[config.mk]
export PLATFORM = ihp-sg13g2
export DESIGN_NAME = serial_frame_tx
export DESIGN_NICKNAME = d
export VERILOG_FILES = /design/src/rtl/serial_frame_tx.sv
export SDC_FILE = /design/constraint.sdc
export NUM_CORES = 1
export LEC_CHECK = 0
export BUFFER_PORTS_ARGS = -buffer_cell sg13g2_buf_2
export CAP_MARGIN = 20
export CORE_MARGIN = 24
export CORE_UTILIZATION = 40
export CTS_CLUSTER_DIAMETER = 100
export DETAILED_ROUTE_END_ITERATION = 10
export MAX_ROUTING_LAYER = Metal4
export SLEW_MARGIN = 10
export SYNTH_ARGS = -nofsm -noshare
export SYNTH_HDL_FRONTEND = slang
export SYNTH_SLANG_ARGS = --single-unit
export TNS_END_PERCENT = 50
[constraint.sdc]
create_clock -name clock -period 1.9 [get_ports clock]
set_input_delay 0.095 -clock clock [delete_from_list [all_inputs] [get_ports clock]]
set_output_delay 0.095 -clock clock [all_outputs]
set_load 0.005 [all_outputs]
[src/rtl/serial_frame_tx.sv]
// serial_frame_tx: valid/ready word in, one bit per clock out (bit_out/bit_valid), zero gap after each frame, busy and frame_done status
module serial_frame_tx #(
  parameter int WIDTH      = 8,
  parameter int GAP_CYCLES = 2,
  parameter bit MSB_FIRST  = 1'b1
) (
  input  logic             clock,
  input  logic             reset,
  input  logic [WIDTH-1:0] data_in,
  input  logic             data_valid,
  output logic             data_ready,
  output logic             bit_out,
  output logic             bit_valid,
  output logic             busy,
  output logic             frame_done
);
  localparam int BW = $clog2(WIDTH + 1);
  localparam int GW = GAP_CYCLES > 0 ? $clog2(GAP_CYCLES + 1) : 1;
  typedef enum logic [1:0] {IDLE, SHIFT, GAP} state_t;
  state_t state_q, state_d;
  logic [WIDTH-1:0] shreg_q, shreg_d, shifted;
  logic [BW-1:0] bcnt_q, bcnt_d;
  logic [GW-1:0] gcnt_q, gcnt_d;
  logic bit_out_q, bit_out_d, bit_valid_q, bit_valid_d;
  logic busy_q, busy_d, frame_done_q, frame_done_d;
  logic last_bit, last_gap;
  assign shifted    = MSB_FIRST ? shreg_q << 1 : shreg_q >> 1;
  assign last_bit   = bcnt_q == BW'(WIDTH);
  assign last_gap   = gcnt_q == GW'(GAP_CYCLES);
  assign data_ready = reset && state_q == IDLE;
  assign bit_out    = bit_out_q;
  assign bit_valid  = bit_valid_q;
  assign busy       = busy_q;
  assign frame_done = frame_done_q;
  always_comb begin
    state_d      = state_q;
    shreg_d      = shreg_q;
    bcnt_d       = bcnt_q;
    gcnt_d       = gcnt_q;
    bit_out_d    = 1'b0;
    bit_valid_d  = 1'b0;
    busy_d       = 1'b0;
    frame_done_d = 1'b0;
    case (state_q)
      IDLE: if (data_valid) begin
        state_d     = SHIFT;
        shreg_d     = data_in;
        bcnt_d      = BW'(1);
        bit_out_d   = MSB_FIRST ? data_in[WIDTH-1] : data_in[0];
        bit_valid_d = 1'b1;
        busy_d      = 1'b1;
      end
      SHIFT: if (last_bit) begin
        if (GAP_CYCLES > 0) state_d = GAP;
        else state_d = IDLE;
        bcnt_d       = '0;
        gcnt_d       = GW'(1);
        busy_d       = GAP_CYCLES > 0;
        frame_done_d = 1'b1;
      end else begin
        shreg_d     = shifted;
        bcnt_d      = bcnt_q + BW'(1);
        bit_out_d   = MSB_FIRST ? shifted[WIDTH-1] : shifted[0];
        bit_valid_d = 1'b1;
        busy_d      = 1'b1;
      end
      GAP: if (last_gap) begin
        state_d = IDLE;
        gcnt_d  = '0;
      end else begin
        gcnt_d = gcnt_q + GW'(1);
        busy_d = 1'b1;
      end
      default: state_d = IDLE;
    endcase
  end
  always_ff @(posedge clock or negedge reset) begin
    if (!reset) begin
      state_q      <= IDLE;
      shreg_q      <= '0;
      bcnt_q       <= '0;
      gcnt_q       <= '0;
      bit_out_q    <= 1'b0;
      bit_valid_q  <= 1'b0;
      busy_q       <= 1'b0;
      frame_done_q <= 1'b0;
    end else begin
      state_q      <= state_d;
      shreg_q      <= shreg_d;
      bcnt_q       <= bcnt_d;
      gcnt_q       <= gcnt_d;
      bit_out_q    <= bit_out_d;
      bit_valid_q  <= bit_valid_d;
      busy_q       <= busy_d;
      frame_done_q <= frame_done_d;
    end
  end
endmodule

# After elaboration in Yosys (flattened, before gate mapping)
# Cells that the tools add are included.
# Widths: inputs -> output; s select.
# totals
reg_bits,19
out_inout_bits,5
# classes
n_addsub,2
n_eq_ne,8
muxes,23
reduce_logical,8
# ops
op,count
$mux 7,2
$pmux 7 s2,1
$mux 2,5
$mux 4,2
$ne 2x2->1 const B,4
$pmux 4 s2,1
$mux 1,7
$pmux 2 s3,1
$reduce_and 3->1,2
$add 4x1->4 const B,1
$eq 2x2->1 const B,2
$eq 4x4->1 const B,1
$pmux 1 s2,2
$pmux 2 s2,1
$reduce_and 2->1,2
$reduce_bool 2->1,2
$pmux 1 s3,1
$add 2x1->2 const B,1
$eq 2x1->1 const B,1
$logic_not 2->1,1
$logic_and 1x1->1,1

# Longest topological paths before layout
# Gate-level depths: netlist of run 1.
# depth
word_depth,3
ltp_mapped,4
ltp_nobuf,4

# Least setup slack after synthesis of run 1
# OpenSTA, ideal clock, no wires.
# synth_timing
kind,register to register
startpoint,register state_q[0]
endpoint,register shreg_q[1]
setup_ns,0.138
arrival_time_ns,0.702
t_required_ns,1.762
path_slack_ns,1.059
path_stages_with_launch,5
path_cell_list,dfrbpq_1 -> nand2b_2 -> a21oi_2 -> nor2_2 -> a221oi_1
# synth_via
elab_chain_len,3
elab_cells_between_ends,7
classes_between,3 x eq/ne; 1 x mux; 3 x reduce/logical
# synth_lines
element,line,source
start: declaration,20,"state_t state_q, state_d;"
start signal: assignment,88,state_q <= state_d;
$eq 2x1->1 / $logic_not 2->1 (equally long branches),44,case (state_q)
$ne 2x2->1 (no source line) / $reduce_bool 2->1 (equally long branches),n/a,
$reduce_and 3->1 (no source line),n/a,
end signal: assignment,89,shreg_q <= shreg_d;
end: declaration,21,"logic [WIDTH-1:0] shreg_q, shreg_d, shifted;"
# Several ways; a longest one is shown, not always the timed one.
# A chain may end at the register's enable or synchronous reset.

# Worst setup path after layout of run 1
# layout_timing
startpoint,register state_q[0]
endpoint,register shreg_q[6]
# The elaborated chain is that of the path after synthesis.

==> run summary, run 1 <==
Hold Path Sink: shreg_q[0]
Grt ovf: 0
Synth area leaders: dfrbpq_1 60%, a221oi_1 5.6%, nor2_1 5.2%
Reg2reg end: shreg_q[6]
CP Launch Type: flip-flop
Final Hold Vio Count: 0
Routed Wire Length: 2.45 mm
Drt first pass iters: 6
Hold Path Origin: data_in[0]
Top cell types by occurrence after synthesis: 19 x dfrbpq_1, 13 x inv_1, 11 x nor2_1
Most Crowded Layer GR: Metal2
Count leader, synth: dfrbpq_1
Cts bufs inserted: 5
Hold Path Depth: 2
Post-CTS Resized: 0
Routability congestion estimate: 0.649
ANT nets after route: 0
Clock Root Buffer: buf_2
Fillers: 210
Psw: 0.000317 W
Die area: 12200 µm²
Clock power share: 0.105
Metal3 GRT Util: 0.0515
Vias in the first global route: 739
Die Y-Extent: 110 µm
Yosys reg bits: 19
Actual slew at the worst max-slew pin: 241 ps
WL/cell: 21.5 µm
Clock transition at path regs: 60 ps
Cts hold-fix bufs: 0
RSZ-0062 raised after global routing: false
Leakage: 116 nW
Crit Path Category: flip-flop to flip-flop
H-Tree Level Count: 2
P&R area growth vs syn: 13.9%
Hold slack: 91.9 ps
Post-synth top flop: dfrbpq_1
Worst-path cell chain: buf_1, nand2b_2, a21oi_2, nor2_2, a221oi_1
Largest net degree at the start of global routing: 9
Reg2reg path depth: 5
Post-Synthesis Net Count: 100
Final setup vio count: 0
Final HPWL DP: 1.96 mm
Worst EP required: 1940 ps
Hold Crit Class: input port to flip-flop
Total power per unit cell area: 724 nW/µm²
Synthesized area: 1550 µm²
First-pass GRT wire length: 4.13 mm
WL Metal4: 33 µm
Metal2 GRT Util: 0.0782
Post-synth top area share: 0.601
Post-CTS Setup Bufs: 0
Clock Sinks: 19
Post-route clock period utilization: 0.508
Max_cap viols: 0
Reg-to-reg slack, setup: 930 ps
Number of vias per cell: 5.62
Cell taking the most area after synthesis: dfrbpq_1
Arrival time at the worst endpoint: 1000 ps
Pint: 0.000961 W
Slew Viols, Final: 0
Slowest cell on crit path: dfrbpq_1
Diode count: 0
Cell variety after synth: 19
Setup TNS: 0 ps
DIE WIDTH: 110 µm
Max-fanout violation count: 0
Part of the power in combinational logic: 0.255
Wire length on Metal3: 1.11 mm
# Taps: 0
Remaining DRCs: 0
Metal4 Resource Use GR: 0
Reg2Reg Launch Point: state_q[0]
Vias: 641
Initial antenna violation count: 0
CTS Buffer Depth: 2
Row cnt: 15
Total GRT Usage: 0.0440
Status: completed
Worst Skew: 7.05 ps
PortBufs: 15
Syn Area/Cell: 17.4 µm²
Yosys warns: 1
Crit end category: flip-flop
Switching share of power: 0.248
Largest stage delay, worst path: 190 ps
Fmax: 1040 MHz
Reg power frac: 0.640
DRT iter0 DRCs: 34
Metal2 WL: 1.30 mm
Initial Util: 0.441
Io pins: 16
Clk Latency, worst-skew pair: 180 ps
Slew HR: 0.904
Max Fanout on Critical Path: 8
Seq/Total Area, Yosys: 0.601
Layout cell share with drive strength beyond 1: 0.211
CTS tree: done
Minimum clock period: 966 ps
Peak supply drop: 5.44 mV
Layout Nets: 126
Core area: 3510 µm²
Mapped Cells: 89
==> power by group through the flow <==
| stage | combinational (W) | clock, W | sequential, W |
|---|---|---|---|
| 3_3_place_gp | 0.000324 | 0 | 0.000826 |
| 6_report | 0.000326 | 0.000134 | 0.000818 |
| 3_5_place_dp | 0.000328 | 0 | 0.000830 |
| 4_1_cts | 0.000332 | 0.000139 | 0.000820 |
| 2_1_floorplan | 0.000224 | 0 | 0.000826 |
| 5_1_grt | 0.000380 | 0.000157 | 0.000831 |
==> final cells by class <==
cell class,instances,area [µm²],area share
clock buffer,5,45.4,0.0257
clock inverter,1,5.44,0.00308
inverter,13,70.8,0.0401
multi-input combinational,57,548,0.310
sequential,19,931,0.527
timing repair buffer,19,165,0.0935
==> per-layer routing <==
metal,share of wire,vias up
Metal1,-,366
Metal3,0.45,4
Metal2,0.53,271
Metal5,0,-
Metal4,0.013,0
==> sequential cells by signal, summed over array words and instances, names as in the netlist <==
register,count
state_q,2
bit_valid,1
shreg_q,7
frame_done,1
bcnt_q,4
bit_out,1
busy,1
gcnt_q,2
==> logic make-up after synthesis <==
kind of cell | count (synthesis) | share of synthesized area
xor gates and xnor gates | 1 | 0.00937
and+or+nand+nor | 37 | 0.201
buffers and inverters | 13 | 0.0457
AOI/OAI and AO/OA | 19 | 0.143
DFF | 19 | 0.601
==> cell usage in the layout (no fill, tap or decap), drive strengths merged <==
master	n
buf	24
dfrbpq	19
inv	14
nor2	13
nand2	8
a221oi	6
o21ai	5
nor3	5
a21oi	4
nand3	3
nand2b	3
nor2b	2
and2	2
a21o	2
a22oi	2
nand4	1
xnor2	1
==> worst max-delay path by stage <==
stage                      end       start  cells past startpoint
finish              shreg_q[6]  state_q[0]                      5
global route        shreg_q[6]  state_q[0]                      5
CTS                 shreg_q[6]  state_q[0]                      5
detailed placement  shreg_q[6]  state_q[0]                      5
global placement    shreg_q[2]  state_q[0]                      5
floorplan           shreg_q[1]  state_q[0]                      4
==> per-stage QoR <==
| stage | util | std cells | cell area, µm² | total power [W] | setup WS, ps |
|---|---|---|---|---|---|
| 3_3_place_gp | 0.488 | 108 | 1710 | 0.00115 | 968 |
| 6_report | 0.503 | 114 | 1770 | 0.00128 | 934 |
| 5_1_grt | 0.503 | 114 | 1770 | 0.00137 | 779 |
| 3_5_place_dp | 0.488 | 108 | 1710 | 0.00116 | 938 |
| 2_1_floorplan | - | 89 | 1550 | 0.00105 | 1060 |
| 4_1_cts | 0.503 | 114 | 1770 | 0.00129 | 911 |
==> worst max-delay path: cells and delay by family (launching register included) <==
family	cells	cell delay, ps
AOI/OAI and AO/OA	2	270
buffers and inverters	1	150
DFF	1	190
and+or+nand+nor	2	210
(Power assumes the default switching activity.)
==> run 2: changes to the inputs <==
- ABC_AREA: default -> 1
- clock period: 1.9 -> 0.82 ns (I/O delays scaled with it)
==> run summary, run 2 <==
Status: completed
ANT nets after route: 0
Die area: 12700 µm²
Hold Crit Class: input port to flip-flop
Grt ovf: 0
Clock transition at path regs: 60 ps
DRT iter0 DRCs: 32
Clock Sinks: 19
Commonest cells after routing, fill and taps aside: 33 x nand2_1, 25 x buf_2, 15 x dfrbpq_1, 15 x buf_1
Initial antenna violation count: 0
Syn Area/Cell: 15.0 µm²
Fmax: 1260 MHz
Cts bufs inserted: 5
Hold Path Origin: data_in[0]
Mapped Cells: 111
Crit end category: flip-flop
Setup TNS: 0 ps
Slew HR: 0.932
Final setup vio count: 0
Register area: 938 µm²
Regs by FF count: shreg_q: 7 flops, bcnt_q: 4 flops
Largest net degree at the start of global routing: 9
P&R area growth vs syn: 21.8%
Initial Util: 0.428
Top cell types by occurrence after synthesis: 36 x nand2_1, 19 x dfrbpq_1, 15 x inv_1
Post-Synthesis Net Count: 122
Arrival time at the worst endpoint: 860 ps
Final HPWL DP: 2.11 mm
Remaining DRCs: 0
Cell variety after synth: 15
First-pass GRT wire length: 4.46 mm
Fillers: 253
Routability congestion estimate: 0.592
CTS Buffer Depth: 2
Reg2Reg Launch Point: state_q[0]
Clk Latency, worst-skew pair: 190 ps
Max_cap viols: 0
Total power per unit cell area: 1580 nW/µm²
Seq/Total Area, Yosys: 0.559
Routed Wire Length: 2.75 mm
Vias: 787
H-Tree Level Count: 2
CP Launch Type: flip-flop
# Taps: 0
Io pins: 16
Yosys warns: 1
Minimum clock period: 795 ps
Peak supply drop: 13.8 mV
Max reg flops: 7
Max-fanout violation count: 0
Vias in the first global route: 785
Leakage: 121 nW
Yosys reg bits: 19
Synthesized area: 1670 µm²
DIE WIDTH: 113 µm
Final core utilization: 0.521
Slew Viols, Final: 0
Synth area leaders: dfrbpq_1 56%, nand2_1 16%, nand3_1 7.6%
Area of the multi-input gates: 628 µm²
Post-route clock period utilization: 0.969
Layout cell share with drive strength beyond 1: 0.285
Drt first pass iters: 4
Max Fanout on Critical Path: 6
CTS tree: done
Diode count: 0
Actual slew at the worst max-slew pin: 170 ps
Total GRT Usage: 0.0459
PortBufs: 15
CP startpoint: state_q[0]
Worst EP required: 890 ps
Number of vias per cell: 5.21
Most common cell after layout, fill and taps aside: nand2_1
Worst Skew: 6.27 ps
Final Hold Vio Count: 0
WL/cell: 18.2 µm
Post-synth top flop: dfrbpq_1
Cell taking the most area after synthesis: dfrbpq_1
Clock Root Buffer: buf_2
Most flop-heavy register: shreg_q
Row cnt: 16
RSZ-0062 raised after global routing: true
Post-synth top area share: 0.559
Die Y-Extent: 113 µm
Reg-to-reg slack, setup: 30 ps
Layout Nets: 163
Count leader, synth: nand2_1
Core area: 3890 µm²
Crit Path Category: flip-flop to flip-flop
run 2: cell count changes in the layout (fill, tap and decap cells not counted), sizes merged, moves of 4 or more:
| cell | previous run | this run |
|---|---|---|
| o21ai | 5 | 12 |
| nor3 | 5 | 0 |
| nand3 | 3 | 14 |
| nor2 | 13 | 4 |
| a21oi | 4 | 0 |
| a221oi | 6 | 0 |
| inv | 14 | 18 |
| buf | 24 | 41 |
| nand2 | 8 | 39 |
run 2: what timing repair did:
action	in CTS	in global routing
setup buffers	0	6
endpoints found under the setup margin	4	9
gates resized for setup	1	14
pin swaps	0	4
gates cloned	0	0
hold buffers	0	0
run 2: report_power, final:
part / internal, W / switching, W
Combinational: 0.000445 / 0.000558
Clock: 0.000125 / 0.000196
Sequential: 0.00175 / 0.000127
run 2: cell families after synthesis:
family,count (synthesis),share of synthesized area
simple gates,59,0.290
flops,19,0.559
buf+inv,19,0.0708
compound gates,13,0.0719
xor+xnor,1,0.00871
run 2: layout make-up:
cell class                      instances  share of cell area
Multi-Input combinational cell         73               0.309
Clock buffer                            5              0.0224
Inverter                               17              0.0528
Sequential cell                        19               0.462
Clock inverter                          1             0.00268
Timing Repair Buffer                   36               0.150
run 2: routing by layer:
metal	GRT usage	wire (µm)
Metal5	-	0
Metal4	0.000380	53
Metal3	0.0497	1150
Metal2	0.0865	1550
run 2: path summary, 6_finish.rpt:
check	to	cells after the start
max in group asynchronous	frame_done	2
setup reg to reg	bit_out	7
min in group asynchronous	shreg_q[1]	1
hold reg to reg	bit_out	2
hold / removal	shreg_q[0]	3
setup / recovery	bit_out	7
run 2: metrics by stage:
stage	setup slack (ps)	hold WS, ps	cells	total power [W]	instance area, µm²
floorplan	80.9	138	111	0.00247	1670
global placement	15.1	220	139	0.00278	1900
detailed placement	14.2	221	139	0.00280	1900
CTS	1.63	9.62	145	0.00313	1950
global route	-41.4	3.09	151	0.00344	2030
finish	25.3	16.1	151	0.00320	2030
run 2: critical path: stages, from the launching register on:
cell	delay, ps
dfrbpq_2	230
inv_4	30
nor2_2	80
nand2_2	120
buf_1	100
inv_2	30
nand2_1	50
o21ai_1	40
==> run 3: changes to the inputs <==
==> constraint.sdc (replaced) <==
create_clock -name clock -period 0.82 [get_ports clock]
set_input_delay 0.123 -clock clock [delete_from_list [all_inputs] [get_ports clock]]
set_output_delay 0.123 -clock clock [all_outputs]
set_load 0.005 [all_outputs]
==> run summary, run 3 (synthesized netlist as in run 2, its figures left out) <==
Reg2Reg Launch Point: bcnt_q[3]
P&R area growth vs syn: 19.8%
Post-route clock period utilization: 0.959
Routed Wire Length: 2.86 mm
Status: completed
CP Launch Type: flip-flop
Cts bufs inserted: 5
Routability congestion estimate: 0.580
Row cnt: 16
Hold Crit Class: input port to flip-flop
Peak supply drop: 10.9 mV
Worst EP required: 900 ps
Minimum clock period: 786 ps
PortBufs: 15
Slew Viols, Final: 0
Most flop-heavy register: shreg_q
Max-fanout violation count: 0
Final setup vio count: 0
Largest stage delay, worst path: 200 ps
Vias: 747
# Taps: 0
Diode count: 0
DIE WIDTH: 113 µm
Initial Util: 0.428
Die area: 12700 µm²
Part of the power in combinational logic: 0.315
WP buf/inv: 1
Clk Latency, worst-skew pair: 190 ps
Vias in the first global route: 752
Max Fanout on Critical Path: 7
Switching share of power: 0.287
Commonest cells after routing, fill and taps aside: 29 x nand2_1, 25 x buf_2, 16 x dfrbpq_1
Largest net degree at the start of global routing: 9
Die Y-Extent: 113 µm
Grt ovf: 0
Worst Slack Setup Final: 33.5 ps
Reg-to-reg slack, setup: 30 ps
Worst Skew: 9.54 ps
Clock Sinks: 19
Final HPWL DP: 2.23 mm
First-pass GRT wire length: 4.55 mm
Final Hold Vio Count: 0
Crit end category: flip-flop
Regs by FF count: shreg_q: 7 flops, bcnt_q: 4 flops
DRT iter0 DRCs: 40
Psw: 0.000924 W
Total GRT Usage: 0.0473
Core area: 3890 µm²
Total Power: 0.00322 W
Actual slew at the worst max-slew pin: 172 ps
CTS Buffer Depth: 2
Fmax: 1270 MHz
Cell repeated most along the worst path: nand2_2
Reg power frac: 0.583
Initial antenna violation count: 0
Clock power share: 0.102
Drt first pass iters: 4
Crit Path Category: flip-flop to flip-flop
CTS tree: done
Clock transition at path regs: 70 ps
Clock Root Buffer: buf_2
Leakage: 122 nW
Slew HR: 0.931
Worst-path cell chain: inv_2, nor2_2, nand2_2, nand2_2, nand2_2, nand2_2, nand2_2
RSZ-0062 raised after global routing: true
Cell area after layout: 2000 µm²
Remaining DRCs: 0
H-Tree Level Count: 2
ANT nets after route: 0
Layout cell share with drive strength beyond 1: 0.301
Pint: 0.00230 W
Reg2reg end: shreg_q[2]
Critical path's top delay family: simple AND/OR/NAND/NOR gates
Fillers: 259
Cell Area, Placed: 1890 µm²
Hold Path Origin: data_in[0]
Io pins: 16
Max reg flops: 7
Hold Path Depth: 3
Worst slack, placed: 1.46 ps
Cts hold-fix bufs: 0
Layout Nets: 158
WL/cell: 19.6 µm
Hold Path Sink: shreg_q[0]
Total power per unit cell area: 1610 nW/µm²
Most common cell after layout, fill and taps aside: nand2_1
Reg2reg path depth: 7
Slowest cell on crit path: dfrbpq_2
Arrival time at the worst endpoint: 870 ps
Number of vias per cell: 5.12
Max_cap viols: 0
run 3: changes by cell type in the layout (fill, tap and decap cells not counted):
| cell | delta |
|---|---|
| inv_1 | +1 |
| dfrbpq_1 | +1 |
| nand2_2 | +4 |
| buf_4 | -1 |
| inv_2 | -1 |
| buf_1 | -4 |
| nand2_1 | -4 |
| dfrbpq_2 | -1 |
run 3: per-layer routing:
| layer | track usage | up-vias | wire length (µm) |
|---|---|---|---|
| Metal4 | 0 | 0 | 41 |
| Metal1 | - | 432 | - |
| Metal3 | 0.0471 | 12 | 1070 |
| Metal5 | - | - | 0 |
| Metal2 | 0.0949 | 303 | 1750 |
run 3: tightest hold or removal path, stage by stage:
cell and delay [ps]:
buf_2 60, nand2b_1 30, nand2_1 40
run 3: through the flow:
stage	cells	hold WS, ps	TNS [ps]	utilization
floorplan	111	220	0	-
global placement	138	285	0	0.486
detailed placement	138	286	0	0.486
CTS	144	79.2	0	0.500
global route	146	73.6	-272	0.513
finish	146	84.5	0	0.513
run 3: final cells by class:
type / count / area (µm²) / area share
Sequential cell: 19 / 936 / 0.469
Clock inverter: 1 / 5.44 / 0.00273
Timing Repair Buffer: 31 / 261 / 0.131
Inverter: 17 / 105 / 0.0527
Clock buffer: 5 / 45.4 / 0.0227
Multi-Input combinational cell: 73 / 642 / 0.322
run 3: timing repair:
item | 4_1_cts | 5_1_grt
setup endpoints to repair | 2 | 11
cloned | 0 | 0
pin swaps | 0 | 4
resized for setup | 2 | 12
setup buffers | 0 | 2
run 3: power by group through the flow:
stage | Sequential [W] | Combinational, W | Clock [W]
after global routing | 0.00191 | 0.00117 | 0.000363
after CTS | 0.00187 | 0.000948 | 0.000329
after detailed placement | 0.00188 | 0.000943 | 0
after floorplan | 0.00187 | 0.000601 | 0
after global placement | 0.00187 | 0.000904 | 0
final | 0.00188 | 0.00102 | 0.000328
run 3: worst max-delay path by stage:
stage / endpoint / cells after the start / from / slack, ps
floorplan: gcnt_q[0] / 6 / state_q[0] / 80
global placement: shreg_q[2] / 5 / state_q[0] / 30
detailed placement: shreg_q[4] / 5 / state_q[0] / 1
CTS: shreg_q[1] / 7 / bcnt_q[3] / 10
global route: shreg_q[2] / 6 / bcnt_q[1] / -50
finish: shreg_q[2] / 7 / bcnt_q[3] / 30
